Note: the PDK is modified. The flow below ran on IHP SG13G2 with a modified .lib file, in which the cells' delays, pin capacitances and power were randomly rescaled. The results are therefore not those of the original IHP SG13G2. The other PDK files (.lef, .gds, wire RC) are unchanged.

### src/rtl/cordic_vector_ip.sv
// ---------------------------------------------------------------------------
// cordic_vector_ip
//
// Purpose
//   Iterative CORDIC in vectoring mode. It takes a Cartesian vector (x_in, y_in)
//   and returns its polar angle atan2(y_in, x_in) and its magnitude. The block
//   runs one micro-rotation per clock and processes one vector at a time.
//
// Ports
//   clk        in   1   rising-edge clock
//   rst        in   1   asynchronous, active-high reset
//   in_valid   in   1   x_in/y_in valid (taken only while in_ready is high)
//   in_ready   out  1   block is idle and can accept a vector
//   x_in       in   24  signed Q1.22
//   y_in       in   24  signed Q1.22
//   out_valid  out  1   angle/mag valid, held until out_ready
//   out_ready  in   1   consumer accepts the result
//   angle      out  24  signed Q2.21 radians, range (-pi, pi]
//   mag        out  24  magnitude, Q1.22, saturated to 0x7FFFFF
//
// Parameter
//   CORDIC_STAGES  number of vectoring iterations, 1..22 (default 16)
//
// Configuration macro
//   CORDIC_VEC_GAIN_COMP_EN
//     defined   : an extra GAIN state scales the final x by 1/K (0x26DD3B,
//                 Q1.22), so mag is the true magnitude; adds one cycle.
//     undefined : mag is the raw final x, including the CORDIC gain (~1.64676).
// ---------------------------------------------------------------------------
module cordic_vector_ip #(
  parameter int CORDIC_STAGES = 16
) (
  input  logic        clk,
  input  logic        rst,
  input  logic        in_valid,
  output logic        in_ready,
  input  logic [23:0] x_in,
  input  logic [23:0] y_in,
  output logic        out_valid,
  input  logic        out_ready,
  output logic [23:0] angle,
  output logic [23:0] mag
);

`ifdef CORDIC_VEC_GAIN_COMP_EN
  typedef enum logic [1:0] {
    IDLE = 2'd0,
    ITER = 2'd1,
    GAIN = 2'd2,
    DONE = 2'd3
  } state_t;
`else
  typedef enum logic [1:0] {
    IDLE = 2'd0,
    ITER = 2'd1,
    DONE = 2'd3
  } state_t;
`endif

  // Angles in Q2.21 radians.
  localparam logic [23:0] HALF_PI     = 24'h3243F6;
  localparam logic [23:0] NEG_HALF_PI = 24'hCDBC0A;

  // The counter reaching this value marks the finalisation cycle that
  // follows the last micro-rotation.
  localparam logic [4:0] LAST_CNT = 5'(CORDIC_STAGES);

`ifdef CORDIC_VEC_GAIN_COMP_EN
  // 1/K in Q1.22, K being the accumulated CORDIC gain.
  localparam logic [23:0] GAIN_K = 24'h26DD3B;
`endif

  state_t             state_q, state_d;
  logic signed [25:0] x_q, x_d;
  logic signed [25:0] y_q, y_d;
  logic        [23:0] z_q, z_d;
  logic        [4:0]  cnt_q, cnt_d;
  logic               zero_q, zero_d;
  logic        [23:0] angle_q, angle_d;
  logic        [23:0] mag_q, mag_d;

  logic signed [25:0] xExt, yExt;
  logic signed [25:0] xShift, yShift;
  logic        [23:0] atanVal;
  logic        [23:0] magRaw;

  // Elementary angles round(atan(2^-i) * 2^21). From i = 8 onward the value
  // rounds to an exact power of two.
  function automatic logic [23:0] atanLut(input logic [4:0] idx);
    logic [23:0] val;
    case (idx)
      5'd0:    val = 24'h1921FB;
      5'd1:    val = 24'h0ED634;
      5'd2:    val = 24'h07D6DD;
      5'd3:    val = 24'h03FAB7;
      5'd4:    val = 24'h01FF56;
      5'd5:    val = 24'h00FFEB;
      5'd6:    val = 24'h007FFD;
      5'd7:    val = 24'h004000;
      5'd8:    val = 24'h002000;
      5'd9:    val = 24'h001000;
      5'd10:   val = 24'h000800;
      5'd11:   val = 24'h000400;
      5'd12:   val = 24'h000200;
      5'd13:   val = 24'h000100;
      5'd14:   val = 24'h000080;
      5'd15:   val = 24'h000040;
      5'd16:   val = 24'h000020;
      5'd17:   val = 24'h000010;
      5'd18:   val = 24'h000008;
      5'd19:   val = 24'h000004;
      5'd20:   val = 24'h000002;
      5'd21:   val = 24'h000001;
      default: val = 24'h000000;
    endcase
    return val;
  endfunction

  // Clamp a wide signed magnitude into the 24-bit output. After vectoring
  // the value is never negative, but clamping to zero keeps it well defined.
  function automatic logic [23:0] satMag(input logic signed [49:0] v);
    logic [23:0] r;
    if (v[49]) begin
      r = 24'h000000;
    end else if (v > 50'sd8388607) begin
      r = 24'h7FFFFF;
    end else begin
      r = v[23:0];
    end
    return r;
  endfunction

  // Sign-extend the inputs into the datapath. The two guard bits absorb the
  // CORDIC gain growth.
  assign xExt = {{2{x_in[23]}}, x_in};
  assign yExt = {{2{y_in[23]}}, y_in};

  // Both shifts use the pre-update x/y of the current iteration.
  assign xShift  = x_q >>> cnt_q;
  assign yShift  = y_q >>> cnt_q;
  assign atanVal = atanLut(cnt_q);

`ifdef CORDIC_VEC_GAIN_COMP_EN
  logic signed [49:0] gainProd;
  logic signed [49:0] gainScaled;

  // Q3.22 * Q1.22 gives Q.44. Shifting right by 22 returns to Q1.22 and
  // truncates the fraction.
  assign gainProd   = $signed({{24{x_q[25]}}, x_q} * {26'd0, GAIN_K});
  assign gainScaled = gainProd >>> 22;
  assign magRaw     = satMag(gainScaled);
`else
  assign magRaw     = satMag({{24{x_q[25]}}, x_q});
`endif

  // State and datapath registers. Reset aborts any operation in flight.
  always_ff @(posedge clk or posedge rst) begin
    if (rst) begin
      state_q <= IDLE;
      x_q     <= '0;
      y_q     <= '0;
      z_q     <= '0;
      cnt_q   <= '0;
      zero_q  <= 1'b0;
      angle_q <= '0;
      mag_q   <= '0;
    end else begin
      state_q <= state_d;
      x_q     <= x_d;
      y_q     <= y_d;
      z_q     <= z_d;
      cnt_q   <= cnt_d;
      zero_q  <= zero_d;
      angle_q <= angle_d;
      mag_q   <= mag_d;
    end
  end

  // Next-state and datapath logic.
  // The pre-rotation folds the left half-plane into the right half-plane so
  // that the +/-1.74 rad CORDIC convergence range covers the whole circle.
  // A zero vector is flagged at capture because the iterations alone would
  // still accumulate angle on it.
  always_comb begin
    state_d = state_q;
    x_d     = x_q;
    y_d     = y_q;
    z_d     = z_q;
    cnt_d   = cnt_q;
    zero_d  = zero_q;
    angle_d = angle_q;
    mag_d   = mag_q;

    case (state_q)
      IDLE: begin
        if (in_valid) begin
          cnt_d   = '0;
          zero_d  = (x_in == 24'd0) && (y_in == 24'd0);
          state_d = ITER;
          if (!x_in[23]) begin
            x_d = xExt;
            y_d = yExt;
            z_d = 24'h000000;
          end else if (!y_in[23]) begin
            x_d = yExt;
            y_d = -xExt;
            z_d = HALF_PI;
          end else begin
            x_d = -yExt;
            y_d = xExt;
            z_d = NEG_HALF_PI;
          end
        end
      end

      ITER: begin
        if (cnt_q == LAST_CNT) begin
          angle_d = zero_q ? 24'h000000 : z_q;
`ifdef CORDIC_VEC_GAIN_COMP_EN
          state_d = GAIN;
`else
          mag_d   = magRaw;
          state_d = DONE;
`endif
        end else begin
          if (!y_q[25]) begin
            x_d = x_q + yShift;
            y_d = y_q - xShift;
            z_d = z_q + atanVal;
          end else begin
            x_d = x_q - yShift;
            y_d = y_q + xShift;
            z_d = z_q - atanVal;
          end
          cnt_d = cnt_q + 5'd1;
        end
      end

`ifdef CORDIC_VEC_GAIN_COMP_EN
      GAIN: begin
        mag_d   = magRaw;
        state_d = DONE;
      end
`endif

      DONE: begin
        if (out_ready) begin
          state_d = IDLE;
        end
      end

      default: begin
        state_d = IDLE;
      end
    endcase
  end

  assign in_ready  = (state_q == IDLE);
  assign out_valid = (state_q == DONE);
  assign angle     = angle_q;
  assign mag       = mag_q;

endmodule

### config.mk
export PLATFORM = ihp-sg13g2
export DESIGN_NAME = cordic_vector_ip
export DESIGN_NICKNAME = d
export VERILOG_FILES = /design/src/rtl/cordic_vector_ip.sv
export SDC_FILE = /design/constraint.sdc
export NUM_CORES = 1
export LEC_CHECK = 0
export ABC_AREA = 1
export BUFFER_PORTS_ARGS = -buffer_cell sg13g2_buf_1
export CAP_MARGIN = 20
export CORE_MARGIN = 35
export CORE_UTILIZATION = 30
export CTS_CLUSTER_DIAMETER = 50
export DETAILED_ROUTE_END_ITERATION = 7
export LIB_FILES = /design/modified/sg13g2_stdcell_typ_1p20V_25C.lib
export PLACE_DENSITY = 0.46
export SETUP_SLACK_MARGIN = 0.3
export SYNTH_ARGS = -nofsm -noshare
export SYNTH_HDL_FRONTEND = slang
export SYNTH_SLANG_ARGS = --single-unit
### constraint.sdc
create_clock -name clk -period 11.4 [get_ports clk]
set_input_delay 1.71 -clock clk [delete_from_list [all_inputs] [get_ports clk]]
set_output_delay 1.71 -clock clk [all_outputs]
set_load 0.01 [all_outputs]
### ihp-sg13g2_excerpts/config.mk
# Some lines of ihp-sg13g2/config.mk
# A value set with ?= is a default, which the design's own settings replace.
export DONT_USE_CELLS += \
sg13g2_lgcp_1 \
sg13g2_sighold \
sg13g2_slgcp_1 \
sg13g2_dfrbp_2
export MIN_ROUTING_LAYER    ?= Metal2
export MAX_ROUTING_LAYER    ?= Metal5
### ihp-sg13g2_excerpts/tech.lef
# Some lines of ihp-sg13g2/lef/sg13g2_tech.lef
LAYER Metal1
  TYPE ROUTING ;
  DIRECTION HORIZONTAL ;
  PITCH 0.42 ;
  WIDTH 0.16 ;
END Metal1
LAYER Metal2
  TYPE ROUTING ;
  DIRECTION VERTICAL ;
  PITCH 0.48 ;
  WIDTH 0.20 ;
END Metal2
LAYER Metal3
  TYPE ROUTING ;
  DIRECTION HORIZONTAL ;
  PITCH 0.42 ;
  WIDTH 0.20 ;
END Metal3
LAYER Metal4
  TYPE ROUTING ;
  DIRECTION VERTICAL ;
  PITCH 0.48 ;
  WIDTH 0.20 ;
END Metal4
LAYER Metal5
  TYPE ROUTING ;
  DIRECTION HORIZONTAL ;
  PITCH 0.42 ;
  WIDTH 0.20 ;
END Metal5
# Some lines of ihp-sg13g2/lef/sg13g2_stdcell.lef
SITE CoreSite
  CLASS CORE ;
  SIZE 0.48 BY 3.78 ;
END CoreSite
### ihp-sg13g2_excerpts/setRC.tcl
# Some lines of ihp-sg13g2/setRC.tcl
# Resistance in kohm and capacitance in pF, per um of wire. Final timing uses extracted values instead.
set_layer_rc -layer Metal2 -resistance 2.53519E-03 -capacitance 1.69121E-04
set_layer_rc -layer Metal3 -resistance 1.54329E-03 -capacitance 1.82832E-04
set_layer_rc -layer Metal4 -resistance 6.31424E-04 -capacitance 1.66454E-04
set_layer_rc -layer Metal5 -resistance 6.84051E-04 -capacitance 8.57431E-05
set_wire_rc -signal -resistance 2.07259E-03 -capacitance 1.73072E-04
set_wire_rc -clock -resistance 2.48603E-03 -capacitance 1.44812E-04
### ihp-sg13g2_excerpts/modified/cells.lib
/* modified .lib: these are not the original PDK's values */
/* An excerpt, not the whole library; the values are the modified ones that the flow read. Cells:
   for some kinds of gate, the type with the most instances after synthesis of run 1. It also covers
   part of the worst setup path after layout of run 1. Delay tables are given for some arcs of that
   path, cut to the rows and columns near its slews and loads. Of an arc's conditions, only those
   that set its delay on the path are kept. Further tables are examples, with their first few index
   points only. Everything else is left out. */
/* /design/modified/sg13g2_stdcell_typ_1p20V_25C.lib (modified) */
library (sg13g2_stdcell_typ_1p20V_25C) {
  delay_model : table_lookup;
  capacitive_load_unit (1,pf);
  leakage_power_unit : "1pW";
  time_unit : "1ns";
  voltage_unit : "1V";
  nom_voltage : 1.2;
  power_lut_template (POWER_7x7ds1) {
    variable_1 : input_transition_time;
    variable_2 : total_output_net_capacitance;
  }
  lu_table_template (TIMING_DELAY_7x7ds1) {
    variable_1 : input_net_transition;
    variable_2 : total_output_net_capacitance;
  }
  power_lut_template (passive_POWER_7x1ds1) {
    variable_1 : input_transition_time;
  }
  cell (sg13g2_a21oi_1) {
    area : 9.072;
    cell_leakage_power : 107.608;
    pin (Y) {
      direction : "output";
      function : "!((A1*A2)+B1)";
      max_capacitance : 0.3;
      timing () {
        related_pin : "B1";
        timing_sense : negative_unate;
        timing_type : combinational;
        when : "(A1 * !A2)";
        cell_fall (TIMING_DELAY_7x7ds1) {
          index_1 ("0.0966, 0.174");
          index_2 ("0.001, 0.0234");
          values ( \
            "0.0418461, 0.114497", \
            "0.0528603, 0.147268" \
          );
        }
      }
      internal_power () {
        related_pin : "B1";
        rise_power (POWER_7x7ds1) {
          index_1 ("0.0186, 0.0966, 0.174");
          index_2 ("0.001, 0.0234");
          values ( \
            "0.00216068, 0.00259179", \
            "0.00210341, 0.00235201", \
            "0.00225179, 0.00227825" \
          );
        }
      }
    }
    pin (A1) {
      direction : "input";
      capacitance : 0.00424963;
    }
    pin (A2) {
      direction : "input";
      capacitance : 0.00429978;
    }
    pin (B1) {
      direction : "input";
      capacitance : 0.00405839;
    }
  }
  cell (sg13g2_and2_1) {
    area : 9.072;
    cell_leakage_power : 99.0792;
    pin (X) {
      direction : "output";
      function : "(A*B)";
      max_capacitance : 0.3;
      timing () {
        related_pin : "A";
        timing_sense : positive_unate;
        timing_type : combinational;
        cell_fall (TIMING_DELAY_7x7ds1) {
          index_1 ("0.0186, 0.0966");
          index_2 ("0.001, 0.0234");
          values ( \
            "0.0755499, 0.150479", \
            "0.120516, 0.197314" \
          );
        }
      }
    }
    pin (A) {
      direction : "input";
      capacitance : 0.00282224;
    }
    pin (B) {
      direction : "input";
      capacitance : 0.00281509;
    }
  }
  cell (sg13g2_buf_1) {
    area : 7.2576;
    cell_leakage_power : 79.4282;
    pin (X) {
      direction : "output";
      function : "A";
      max_capacitance : 0.3;
      timing () {
        related_pin : "A";
        timing_sense : positive_unate;
        timing_type : combinational;
        cell_rise (TIMING_DELAY_7x7ds1) {
          index_1 ("0.174, 0.3294");
          index_2 ("0.039, 0.0648");
          values ( \
            "0.276502, 0.3693", \
            "0.31758, 0.409958" \
          );
        }
      }
    }
    pin (A) {
      direction : "input";
      capacitance : 0.00341772;
    }
  }
  cell (sg13g2_dfrbpq_1) {
    area : 48.9888;
    cell_leakage_power : 326.73;
    pin (Q) {
      direction : "output";
      function : "IQ";
      max_capacitance : 0.3;
      timing () {
        related_pin : "CLK";
        timing_sense : non_unate;
        timing_type : rising_edge;
        cell_rise (TIMING_DELAY_7x7ds1) {
          index_1 ("0.0186, 0.0966, 0.174");
          index_2 ("0.039, 0.0648, 0.108");
          values ( \
            "0.35228, 0.447867, 0.606858", \
            "0.403168, 0.498279, 0.657375", \
            "0.437132, 0.532229, 0.691275" \
          );
        }
      }
    }
    pin (CLK) {
      direction : "input";
      capacitance : 0.00337901;
      internal_power () {
        rise_power (passive_POWER_7x1ds1) {
          index_1 ("0.0186, 0.0966, 0.174");
          values ( \
            "0.0161283, 0.0155643, 0.0156029" \
          );
        }
      }
    }
    pin (D) {
      direction : "input";
      capacitance : 0.00173194;
    }
    pin (RESET_B) {
      direction : "input";
      capacitance : 0.00620573;
    }
    ff (IQ,IQN) {
      clear : "RESET_B'";
      clocked_on : "CLK";
      next_state : "D";
    }
  }
  cell (sg13g2_inv_1) {
    area : 5.4432;
    cell_leakage_power : 41.5821;
    pin (Y) {
      direction : "output";
      function : "!(A)";
      max_capacitance : 0.3;
    }
    pin (A) {
      direction : "input";
      capacitance : 0.00421515;
    }
  }
  cell (sg13g2_inv_2) {
    area : 7.2576;
    pin (Y) {
      direction : "output";
      function : "!(A)";
      max_capacitance : 0.6;
      timing () {
        related_pin : "A";
        timing_sense : negative_unate;
        timing_type : combinational;
        cell_rise (TIMING_DELAY_7x7ds1) {
          index_1 ("0.0186, 0.0966, 0.174");
          index_2 ("0.001, 0.0468");
          values ( \
            "0.0180606, 0.0851451", \
            "0.0340001, 0.127983", \
            "0.0417398, 0.161706" \
          );
        }
      }
    }
    pin (A) {
      direction : "input";
      capacitance : 0.00834207;
    }
  }
  cell (sg13g2_mux2_1) {
    area : 18.144;
    cell_leakage_power : 137.95;
    pin (X) {
      direction : "output";
      function : "(!S*A0)+(S*A1)";
      max_capacitance : 0.3;
      timing () {
        related_pin : "A0";
        timing_sense : positive_unate;
        timing_type : combinational;
        cell_rise (TIMING_DELAY_7x7ds1) {
          index_1 ("0.0186, 0.0966");
          index_2 ("0.001, 0.0234, 0.039");
          values ( \
            "0.0832059, 0.157582, 0.204333", \
            "0.120608, 0.195335, 0.242187" \
          );
        }
      }
    }
    pin (A0) {
      direction : "input";
      capacitance : 0.00328105;
    }
    pin (A1) {
      direction : "input";
      capacitance : 0.00340384;
    }
    pin (S) {
      direction : "input";
      capacitance : 0.00595937;
    }
  }
  cell (sg13g2_nand2_1) {
    area : 7.2576;
    cell_leakage_power : 66.6214;
    pin (Y) {
      direction : "output";
      function : "!(A*B)";
      max_capacitance : 0.3;
    }
    pin (A) {
      direction : "input";
      capacitance : 0.00435775;
    }
    pin (B) {
      direction : "input";
      capacitance : 0.00449696;
    }
  }
  cell (sg13g2_nand3_1) {
    area : 9.072;
    pin (Y) {
      direction : "output";
      function : "!(A*B*C)";
      max_capacitance : 0.3;
      timing () {
        related_pin : "A";
        timing_sense : negative_unate;
        timing_type : combinational;
        cell_fall (TIMING_DELAY_7x7ds1) {
          index_1 ("0.0186, 0.0966");
          index_2 ("0.001, 0.0234, 0.039");
          values ( \
            "0.0562299, 0.230711, 0.349832", \
            "0.0888584, 0.277864, 0.397663" \
          );
        }
      }
    }
    pin (A) {
      direction : "input";
      capacitance : 0.00434845;
    }
    pin (B) {
      direction : "input";
      capacitance : 0.00454433;
    }
    pin (C) {
      direction : "input";
      capacitance : 0.00449855;
    }
  }
  cell (sg13g2_nor2_1) {
    area : 7.2576;
    cell_leakage_power : 82.9235;
    pin (Y) {
      direction : "output";
      function : "!(A+B)";
      max_capacitance : 0.3;
      internal_power () {
        related_pin : "B";
        rise_power (POWER_7x7ds1) {
          index_1 ("0.0186, 0.0966, 0.174");
          index_2 ("0.001, 0.0234, 0.039");
          values ( \
            "0.00339231, 0.0040268, 0.00403061", \
            "0.00326562, 0.00364214, 0.00369608", \
            "0.00349964, 0.00360855, 0.00363746" \
          );
        }
      }
    }
    pin (A) {
      direction : "input";
      capacitance : 0.00413532;
    }
    pin (B) {
      direction : "input";
      capacitance : 0.00396992;
    }
  }
  cell (sg13g2_nor2_2) {
    area : 10.8864;
    pin (Y) {
      direction : "output";
      function : "!(A+B)";
      max_capacitance : 0.3;
      timing () {
        related_pin : "B";
        timing_sense : negative_unate;
        timing_type : combinational;
        cell_fall (TIMING_DELAY_7x7ds1) {
          index_1 ("0.0186, 0.0966, 0.174");
          index_2 ("0.001, 0.0234");
          values ( \
            "0.0304259, 0.07332", \
            "0.0594953, 0.134057", \
            "0.074816, 0.173811" \
          );
        }
      }
    }
    pin (A) {
      direction : "input";
      capacitance : 0.00789252;
    }
    pin (B) {
      direction : "input";
      capacitance : 0.00762188;
    }
  }
  cell (sg13g2_o21ai_1) {
    area : 9.072;
    cell_leakage_power : 97.5128;
    pin (Y) {
      direction : "output";
      function : "!((A1+A2)*B1)";
      max_capacitance : 0.3;
      timing () {
        related_pin : "A2";
        timing_sense : negative_unate;
        timing_type : combinational;
        cell_rise (TIMING_DELAY_7x7ds1) {
          index_1 ("0.0186, 0.0966");
          index_2 ("0.001, 0.0234, 0.039");
          values ( \
            "0.0918196, 0.339691, 0.508266", \
            "0.137999, 0.395627, 0.564754" \
          );
        }
      }
    }
    pin (A1) {
      direction : "input";
      capacitance : 0.00512476;
    }
    pin (A2) {
      direction : "input";
      capacitance : 0.00507771;
    }
    pin (B1) {
      direction : "input";
      capacitance : 0.00487864;
    }
  }
  cell (sg13g2_or2_2) {
    area : 10.8864;
    cell_leakage_power : 89.1031;
    pin (X) {
      direction : "output";
      function : "(A+B)";
      max_capacitance : 0.6;
      timing () {
        related_pin : "A";
        timing_sense : positive_unate;
        timing_type : combinational;
        cell_rise (TIMING_DELAY_7x7ds1) {
          index_1 ("0.0186, 0.0966");
          index_2 ("0.001, 0.0468");
          values ( \
            "0.0699063, 0.145096", \
            "0.113528, 0.189525" \
          );
        }
      }
    }
    pin (A) {
      direction : "input";
      capacitance : 0.00329116;
    }
    pin (B) {
      direction : "input";
      capacitance : 0.00306006;
    }
  }
  cell (sg13g2_tielo) {
    area : 7.2576;
    cell_leakage_power : 31.8164;
    pin (L_LO) {
      direction : "output";
      function : "0";
    }
  }
  cell (sg13g2_xnor2_1) {
    area : 14.5152;
    cell_leakage_power : 116.86;
    pin (Y) {
      direction : "output";
      function : "!(A^B)";
      max_capacitance : 0.3;
      timing () {
        related_pin : "A";
        timing_sense : non_unate;
        timing_type : combinational;
        cell_rise (TIMING_DELAY_7x7ds1) {
          index_1 ("0.0186, 0.0966, 0.174");
          index_2 ("0.001, 0.0234");
          values ( \
            "0.0511323, 0.17523", \
            "0.0770215, 0.205468", \
            "0.0931044, 0.231585" \
          );
        }
      }
    }
    pin (A) {
      direction : "input";
      capacitance : 0.00742076;
    }
    pin (B) {
      direction : "input";
      capacitance : 0.00671657;
    }
  }
}
The following results are with the modified .lib, not the original.
# Cells and area after synthesis of run 1, for the excerpt's cell types
synth_cell_usage:
  columns: ["lib_cell", "count", "area_um2"]
  rows:
  - ["nor2_1", 372, 2699.8]
  - ["a21oi_1", 348, 3157.1]
  - ["inv_1", 287, 1562.2]
  - ["nand2_1", 201, 1458.8]
  - ["dfrbpq_1", 131, 6417.5]
  - ["o21ai_1", 120, 1088.6]
  - ["xnor2_1", 88, 1277.3]
  - ["buf_1", 76, 551.6]
  - ["and2_1", 62, 562.5]
  - ["nand3_1", 56, 508.0]
  - ["nor2_2", 43, 468.1]
  - ["mux2_1", 30, 544.3]
  - ["inv_2", 17, 123.4]
  - ["or2_2", 5, 54.4]
  - ["tielo", 1, 7.3]
  - ["other types (26)", 436, 6071.1]
  - ["all cells", 2273, 26552.1]

# Worst setup path after layout of run 1, arc by arc
# With extracted wires. A load is pins plus wire; the timer also models wire resistance, so a delay can differ from the table's value at that load.
layout_path_start:
  path_type: "register -> register"
  launch_clock_arrival_ns: 0.4640
layout_path_arcs:
  columns: ["lib_cell", "pins", "edge_in_out", "input_wire_delay_ns", "input_transition_ns", "fanout", "load_pF", "cell_delay_ns"]
  rows:
  - ["dfrbpq_1", "CLK -> Q", "rise -> rise", 0.0000, 0.0330, 7, 0.0546, 0.4191]
  - ["buf_1", "A -> X", "rise -> rise", 0.0003, 0.2997, 8, 0.0467, 0.3367]
  - ["buf_1", "A -> X", "rise -> rise", 0.0014, 0.2527, 6, 0.0399, 0.2998]
  - ["buf_1", "A -> X", "rise -> rise", 0.0011, 0.2171, 8, 0.0526, 0.3362]
  - ["buf_1", "A -> X", "rise -> rise", 0.0009, 0.2824, 8, 0.0536, 0.3572]
  - ["buf_1", "A -> X", "rise -> rise", 0.0009, 0.2881, 8, 0.0544, 0.3617]
  - ["buf_1", "A -> X", "rise -> rise", 0.0005, 0.2922, 5, 0.0478, 0.3391]
  - ["a21oi_2", "A1 -> Y", "rise -> fall", 0.0004, 0.2580, 2, 0.0148, 0.1318]
  - ["o21ai_1", "A2 -> Y", "fall -> rise", 0.0000, 0.0918, 1, 0.0070, 0.2045]
  - ["o21ai_1", "B1 -> Y", "rise -> fall", 0.0001, 0.1865, 1, 0.0070, 0.1586]
  - ["a21oi_1", "B1 -> Y", "fall -> rise", 0.0001, 0.1371, 1, 0.0063, 0.1102]
  - ["inv_1", "A -> Y", "rise -> fall", 0.0001, 0.0900, 1, 0.0083, 0.0633]
  - ["(+18 left out)", null, null, null, null, null, null, null]
  - ["inv_2", "A -> Y", "fall -> rise", 0.0001, 0.0718, 2, 0.0114, 0.0482]
  - ["nand3_1", "A -> Y", "rise -> fall", 0.0001, 0.0388, 2, 0.0090, 0.1287]
  - ["nand2b_2", "A_N -> Y", "fall -> fall", 0.0001, 0.1359, 3, 0.0179, 0.2232]
  - ["nor2b_2", "A -> Y", "fall -> rise", 0.0002, 0.0966, 2, 0.0181, 0.1659]
  - ["nor2_2", "B -> Y", "rise -> fall", 0.0001, 0.1528, 2, 0.0132, 0.1210]
  - ["nor3_2", "C -> Y", "fall -> rise", 0.0001, 0.1065, 1, 0.0048, 0.1377]
  - ["a21oi_1", "B1 -> Y", "rise -> fall", 0.0000, 0.1222, 2, 0.0112, 0.0819]
  - ["and2_1", "A -> X", "fall -> fall", 0.0001, 0.0927, 3, 0.0203, 0.1842]
  - ["nand2b_2", "A_N -> Y", "fall -> fall", 0.0001, 0.0973, 2, 0.0157, 0.1997]
  - ["a21oi_2", "A1 -> Y", "fall -> rise", 0.0002, 0.0799, 1, 0.0069, 0.0762]
  - ["o21ai_1", "B1 -> Y", "rise -> fall", 0.0001, 0.0847, 1, 0.0052, 0.1082]
  - ["a22oi_1", "B2 -> Y", "fall -> rise", 0.0000, 0.0896, 1, 0.0036, 0.0861]
layout_path_end:
  arrival_time_ns: 7.4600
  required_ns: 11.6815
  slack_ns: 4.2215

The following results are with the modified .lib, not the original.
==> metrics.log, run 1 <==
[metrics] crit path max fanout: 8
[metrics] Top cell by count, worst path: buf_1
[metrics] Net Count, Synth: 2,325
[metrics] post-DR vias/cell: 6.20
[metrics] Hold Path Origin: mag[19]$_DFFE_PP0P_
[metrics] fin area: 28,700 µm²
[metrics] overall die height: 368 µm
[metrics] unrepaired setup endpoints after global routing: no
[metrics] Crit-path slowest cell: dfrbpq_1
[metrics] Final #Nets: 2,517
[metrics] synthesized area per cell: 11.7 µm²
[metrics] Critical Path Sink Type: flip-flop
[metrics] capture instance of the worst register-to-register path: x_q[23]$_DFFE_PP0P_
[metrics] violations in the final reports: max-fanout violations
[metrics] number of antenna violations at the first check in global routing: 0
[metrics] Post CTS Setup Buffer Count: 0
[metrics] part of the Yosys area used for sequential elements: 0.242
[metrics] placed wire-length estimate: 60,900 µm
[metrics] Worst Max-Slew Pin Slew: 0.855 ns
[metrics] full die area: 135,000 µm²
[metrics] count of vias placed by the detailed router: 15.3k
[metrics] number of max-fanout violations in the final report: 1
[metrics] post-synthesis mux area share: 0.0205
[metrics] Arrival @ worst endpoint: 7.46 ns
[metrics] initial core utilization: 0.307
[metrics] CTS tree: done
[metrics] post-route DRC violation count: 0
[metrics] Synth top area share: 0.242
[metrics] later-pin clock latency in the skew report: 0.48 ns
[metrics] top post-synthesis cells by area: dfrbpq_1 24%, a21oi_1 12%, nor2_1 10%, inv_1 5.9%, nand2_1 5.5%
[metrics] Reg2Reg Depth: 41
[metrics] total negative setup slack: 0 ns
[metrics] CTS clk-pin slew, worst paths: 0.03 ns
[metrics] root buffer selected by CTS: buf_16
[metrics] Worst setup SP type: flip-flop
[metrics] Synth Warn #: 1
[metrics] class of the tightest hold or removal check: flip-flop to flip-flop
[metrics] minimum clock period after layout: 7.18 ns
[metrics] overall routed net length: 71,700 µm
[metrics] DRT iter0 DRCs: 797
[metrics] count of antenna diodes in the layout: 0
[metrics] number of synthesized register bits: 131
[metrics] Detailed Routing Iterations Pass 1: 4
[metrics] ratio of cells with drive above 1 in the final layout: 0.0981
[metrics] post-layout util: 0.332
[metrics] total clock buffers created by CTS: 49
[metrics] fraction of the mapped netlist area in compound gates: 0.264
[metrics] longest individual stage delay on the worst path: 0.42 ns
[metrics] list of most frequent post-synthesis cells: 372 x nor2_1, 348 x a21oi_1, 287 x inv_1, 201 x nand2_1, 131 x dfrbpq_1
[metrics] hold path depth: 1
[metrics] signed area change from the synthesized netlist to the final layout: 8.06%
[metrics] combined area of all synthesized cells: 26,600 µm²
[metrics] Fin. Hold Viols: 0
[metrics] Core Rows: between 70 and 80
[metrics] Worst Path Buf+Inv: 12
[metrics] via count of the first global-routing pass: 15.3k
[metrics] achievable clock frequency: 139 MHz
[metrics] pre-CTS worst setup slack: 4.30 ns
[metrics] quantity of gates resized following cts: 0
[metrics] Worst R2R Setup Slack: 4.22 ns
[metrics] CP required: 11.68 ns
[metrics] GRT Residual Overflow: 0
[metrics] share of the synthesized netlist area taken by xor and xnor gates: 0.0585
[metrics] wire length of the first global-routing pass: between 100,000 and 150,000 µm
[metrics] combinational family with the most area after synthesis: simple AND/OR/NAND/NOR gates
[metrics] global-route usage over all layers: 0.0673
[metrics] WP depth: 41
[metrics] Post-synth top flop: dfrbpq_1
[metrics] dpl cell area: 26,500 µm²
[metrics] Core Footprint: 86,500 µm²
[metrics] tap cells: 0
[metrics] wire length per cell after detailed routing: 29.1 µm
[metrics] R2R Path Start: cnt_q[0]$_DFFE_PP0P_
[metrics] port buffer count: 100
[metrics] maximum capacitance violations: 0
[metrics] Post-Syn Instances: 2,273
[metrics] tightest slew margin relative to the limit: 0.659
[metrics] Die Width: 368 µm
[metrics] cell type with the largest total area after synthesis: dfrbpq_1
[metrics] final critical-path setup slack: 4.22 ns
[metrics] number of sinks handled by clock tree synthesis: approximately 130
[metrics] I/O pin count: 102
[metrics] simple-gate share of the synthesized area: 0.267
[metrics] status: finished, violations left
[metrics] most frequent cell after synthesis: nor2_1
[metrics] maximum number of pins on one net before global-route repair: 17
[metrics] largest clock skew in the final design: 0.0237 ns
[metrics] Top Family by Delay on Critical Path: simple AND/OR/NAND/NOR gates
[metrics] period utilization: 0.630
[metrics] number of hold-repair buffers added at the cts stage: 0
[metrics] Critical Path Source: cnt_q[0]$_DFFE_PP0P_
[metrics] Placer Congestion: ~0.5
[metrics] number of slew-limit violations in the final report: 0
[metrics] post-route ant nets: 0
[metrics] endpoint with the worst hold slack: mag[19]$_DFFE_PP0P_
[metrics] count of endpoints failing setup in the final report: 0
[metrics] number of unique standard cell types used by synthesis: between 40 and 50
[metrics] CTS H-Tree Depth: 5
[metrics] WS Path Type: flip-flop to flip-flop
[metrics] maximum number of buffers from clock root to sink: 3
per-layer routing:
layer   track usage  up-vias  wire length (µm)
Metal5            0        -                41
Metal4      0.00122        3              2210
Metal3        0.113      306             32700
Metal2        0.159     7051             36800
Metal1            -     7933                 -
area by class of cell:
| cell class | count | area (µm²) |
|---|---|---|
| Tie cell | 1 | 7.26 |
| Multi-Input combinational cell | 1687 | 16200 |
| Sequential cell | 131 | 6420 |
| Clock buffer | 52 | 2240 |
| Timing Repair Buffer | 285 | 2070 |
| Fill cell | 5999 | 57800 |
| Inverter | 310 | 1760 |
how the worst max path moves through the flow:
| stage | end |
|---|---|
| global route | x_q[23]$_DFFE_PP0P_ |
| detailed placement | x_q[23]$_DFFE_PP0P_ |
| finish | x_q[23]$_DFFE_PP0P_ |
| global placement | x_q[23]$_DFFE_PP0P_ |
| CTS | x_q[23]$_DFFE_PP0P_ |
| floorplan | y_q[21]$_DFFE_PP0P_ |
kinds of logic (layout without fill, tap and decap cells):
family                    count (synthesis)  in the layout
buffers and inverters                   454            647
and+or+nand+nor                         868            868
other                                     1              1
AOI/OAI and AO/OA                       682            682
DFF                                     131            131
muxes                                    30             30
xor gates and xnor gates                107            107
stage by stage:
stage | cells | hold slack [ns]
2_1_floorplan | 2273 | 0.382
3_3_place_gp | 2414 | 0.398
3_5_place_dp | 2414 | 0.400
4_1_cts | 2466 | 0.410
5_1_grt | 2466 | 0.420
6_report | 2466 | 0.404
placed cells by master, fill, tap and decap left out, types with 5 or more instances in the layout:
cell      synthesis  routed
xnor2_1          88      88
inv_4             5       5
xor2_1           19      19
nor3_1            7       7
nand2_2          39      39
nor2b_2           9       9
buf_1            76     288
a22oi_1          92      92
and2_1           62      62
a221oi_1         47      47
dfrbpq_1        131     131
inv_2            17      17
nand3_1          56      56
a21oi_2          66      66
nor2b_1          14      14
nor2_1          372     372
buf_16            9      49
nor4_1            5       5
or2_2             5       5
o21ai_1         120     120
a21oi_1         348     348
a21o_1            9       9
nand2b_1         35      35
nor2_2           43      43
nand2_1         201     201
mux2_1           30      30
inv_1           287     287
flip-flops by register name, indices dropped and copies added (netlist names):
signal	count
y_q	26
x_q	26
zero_q	1
cnt_q	5
angle	24
z_q	24
mag	23
state_q	2
Power of run 1 is not shown: default switching activity piles up to over one toggle a cycle in this logic, so the estimate is an artifact.
==> inputs of run 2 (changes only) <==
Settings changed: ABC_AREA 1 to 0, PLACE_DENSITY 0.46 to 0.45.
Clock period 11.4 ns to 7.2 ns, I/O delays scaled along.
The following results are with the modified .lib, not the original.
==> metrics.log, run 2 <==
[metrics] placed wire-length estimate: 77,900 µm (+28%)
[metrics] Reg2Reg Depth: 28 (-32%)
[metrics] number of synthesized register bits: 131 (unchanged)
[metrics] Worst Max-Slew Pin Slew: 0.854 ns (-0.000750 ns)
[metrics] Crit-path slowest cell: o21ai_1
[metrics] wire length of the first global-routing pass: 139,000 µm (+31%)
[metrics] CTS tree: done
[metrics] tightest slew margin relative to the limit: 0.659 (about the same)
[metrics] Core Footprint: 102,000 µm² (+18%)
[metrics] crit path max fanout: 8 (unchanged)
[metrics] Detailed Routing Iterations Pass 1: 5 (+1)
[metrics] Storage cell area: 6420 µm² (+0.11%)
[metrics] endpoint with the worst hold slack: angle[6]$_DFFE_PP0P_
[metrics] Worst setup SP type: flip-flop
[metrics] Critical Path Sink Type: flip-flop
[metrics] part of the Yosys area used for sequential elements: 0.207 (-0.0345)
[metrics] Regs by FF count: x_q: 26 flops, y_q: 26 flops
[metrics] full die area: 153,000 µm² (+13%)
[metrics] ratio of cells with drive above 1 in the final layout: 0.0551 (-0.0430)
[metrics] Net Count, Synth: 2,604 (+12%)
[metrics] tap cells: 0 (unchanged)
[metrics] Final #Nets: 2,864 (+14%)
[metrics] unrepaired setup endpoints after global routing: yes
[metrics] number of sinks handled by clock tree synthesis: 131 (unchanged)
[metrics] Placer Congestion: 0.526 (+2.8%)
[metrics] Core Rows: 84 (+9.1%)
[metrics] achievable clock frequency: 141 MHz (+1.3%)
[metrics] Worst R2R Setup Slack: 0.11 ns (-4.11 ns)
[metrics] status: finished, violations left
[metrics] synthesized area per cell: 12.1 µm² (+3.9%)
[metrics] Synth top area share: 0.207 (-0.0345)
[metrics] post-route DRC violation count: 0 (unchanged)
[metrics] placed cell count: 2,710 (+12%)
[metrics] count of endpoints failing setup in the final report: 0 (unchanged)
[metrics] number of antenna violations at the first check in global routing: 0 (unchanged)
[metrics] post-route non-filler standard cell count: 2,813 (+14%)
[metrics] Fin. Hold Viols: 0 (unchanged)
[metrics] period utilization: 0.985 (+0.355)
[metrics] CP required: 7.54 ns (-4.14 ns)
[metrics] capture instance of the worst register-to-register path: x_q[25]$_DFFE_PP0P_
[metrics] overall die height: 391 µm (+6.5%)
[metrics] list of most frequent post-synthesis cells: 355 x o21ai_1, 242 x nand2_1, 240 x buf_1, 228 x nor2_1, 179 x a21oi_1
[metrics] most frequent standard cell in the layout excluding fill and tap cells: buf_1
[metrics] GRT Residual Overflow: 0 (unchanged)
[metrics] largest clock skew in the final design: 0.0624 ns (+0.0387 ns)
[metrics] top post-synthesis cells by area: dfrbpq_1 21%, o21ai_1 10%, mux4_1 6.4%, nand2_1 5.7%, buf_1 5.6%
[metrics] wire length per cell after detailed routing: 33.7 µm (+16%)
[metrics] initial core utilization: 0.304 (-0.00330)
[metrics] number of slew-limit violations in the final report: 0 (unchanged)
[metrics] most frequent cell after synthesis: o21ai_1
[metrics] total clock buffers created by CTS: 49 (unchanged)
[metrics] fin area: 35,000 µm² (+22%)
[metrics] maximum number of buffers from clock root to sink: 3 (unchanged)
[metrics] Synth Warn #: 1 (unchanged)
[metrics] CTS clk-pin slew, worst paths: 0.03 ns (about the same)
[metrics] root buffer selected by CTS: buf_16
[metrics] port buffer count: 100 (unchanged)
[metrics] maximum capacitance violations: 0 (unchanged)
[metrics] Post-synth top flop: dfrbpq_1
[metrics] post-route ant nets: 0 (unchanged)
[metrics] count of antenna diodes in the layout: 0 (unchanged)
[metrics] Arrival @ worst endpoint: 7.43 ns (-0.03 ns)
[metrics] signed area change from the synthesized netlist to the final layout: 12.9%
[metrics] Post-Syn Instances: 2,552 (+12%)
[metrics] Die Width: 391 µm (+6.5%)
[metrics] dpl cell area: 32,000 µm² (+21%)
[metrics] Hold Path Origin: angle[6]$_DFFE_PP0P_
[metrics] via count of the first global-routing pass: 19.0k (+24%)
[metrics] Top cell by count, worst path: nand4_1
[metrics] minimum clock period after layout: 7.09 ns (-0.0899 ns)
[metrics] area occupied by multi-input gates: 21,500 µm² (+33%)
[metrics] violations in the final reports: max-fanout violations
[metrics] maximum number of pins on one net before global-route repair: 17 (unchanged)
[metrics] number of max-fanout violations in the final report: 1 (unchanged)
[metrics] CTS H-Tree Depth: 5 (unchanged)
[metrics] cell type with the largest total area after synthesis: dfrbpq_1
[metrics] WS Path Type: flip-flop to flip-flop
[metrics] I/O pin count: 102 (unchanged)
[metrics] count of vias placed by the detailed router: 19.2k (+26%)
[metrics] later-pin clock latency in the skew report: 0.51 ns (+0.03 ns)
[metrics] number of unique standard cell types used by synthesis: 37 (-9.8%)
[metrics] class of the tightest hold or removal check: flip-flop to flip-flop
[metrics] longest individual stage delay on the worst path: 0.53 ns (+0.11 ns)
[metrics] layout filler cell count: 6,891 (+15%)
[metrics] R2R Path Start: cnt_q[1]$_DFFE_PP0P_
[metrics] combined area of all synthesized cells: 31,000 µm² (+17%)
[metrics] global-route usage over all layers: 0.0787 (+0.0114)
[metrics] hold path depth: 1 (unchanged)
[metrics] overall routed net length: 94,800 µm (+32%)
[metrics] total negative setup slack: 0 ns (unchanged)
[metrics] post-layout util: 0.343 (+0.0110)
[metrics] commonest cells after routing, fill and taps aside: 462 x buf_1, 355 x o21ai_1, 241 x nand2_1
[metrics] DRT iter0 DRCs: 1,157 (+45%)
[metrics] post-DR vias/cell: 6.84 (+10%)
[run 2: final cells by class]
class / instances / share of cell area
Tie cell: 1 / 0.000208
Inverter: 119 / 0.0187
Multi-Input combinational cell: 1996 / 0.616
Sequential cell: 131 / 0.184
Timing Repair Buffer: 514 / 0.117
Clock buffer: 52 / 0.0642
[run 2: worst max-delay path: cells and delay by family (launching register included)]
kind	cells	cell delay (ns)
AO/OA/AOI/OAI	7	1.89
XOR/XNOR	1	0.19
buffers and inverters	6	1.28
flip-flops	1	0.33
AND/OR/NAND/NOR	14	3.28
[run 2: repair_timing]
| action | in CTS | in global routing |
|---|---|---|
| hold buffers | 0 | 0 |
| gates resized for setup | 13 | 38 |
| endpoints found under the setup margin | 15 | 24 |
| cloned | 0 | 0 |
| pin swaps | 16 | 49 |
| setup buffers | 12 | 39 |
[run 2: how the worst max path moves through the flow]
stage	start	to	slack, ns	cells past startpoint
2_1_floorplan	cnt_q[1]$_DFFE_PP0P_	y_q[24]$_DFFE_PP0P_	0.80	29
3_3_place_gp	cnt_q[2]$_DFFE_PP0P_	x_q[24]$_DFFE_PP0P_	0.02	28
3_5_place_dp	cnt_q[2]$_DFFE_PP0P_	x_q[25]$_DFFE_PP0P_	-0.04	29
4_1_cts	cnt_q[1]$_DFFE_PP0P_	x_q[25]$_DFFE_PP0P_	0.30	28
5_1_grt	cnt_q[0]$_DFFE_PP0P_	x_q[25]$_DFFE_PP0P_	-0.14	29
6_report	cnt_q[1]$_DFFE_PP0P_	x_q[25]$_DFFE_PP0P_	0.11	28
[run 2: metal layers]
layer | share of wire | wire [µm] | GRT usage | vias up
Metal2 | 0.47 | 44600 | 0.175 | 9058
Metal5 | 0.00036 | 34 | 0 | -
Metal1 | - | - | - | 9603
Metal3 | 0.48 | 45800 | 0.139 | 583
Metal4 | 0.045 | 4290 | 0.00398 | 5
[run 2: per-stage QoR]
stage,hold slack (ns),setup WS (ns)
final,0.382,0.111
after global routing,0.393,-0.138
after CTS,0.386,0.300
after detailed placement,0.376,-0.0391
after global placement,0.372,0.0222
after floorplan,0.387,0.801
[run 2: logic make-up (layout without fill, tap and decap cells)]
family	after synthesis	in the layout	synth area share
flip-flops	131	131	0.207
XOR/XNOR	126	126	0.0591
AND/OR/NAND/NOR	1006	1006	0.283
other	1	1	0.000234
AO/OA/AOI/OAI	724	724	0.230
buffers and inverters	424	685	0.104
multiplexers	140	140	0.116
Power of run 2 is left out for the same reason.
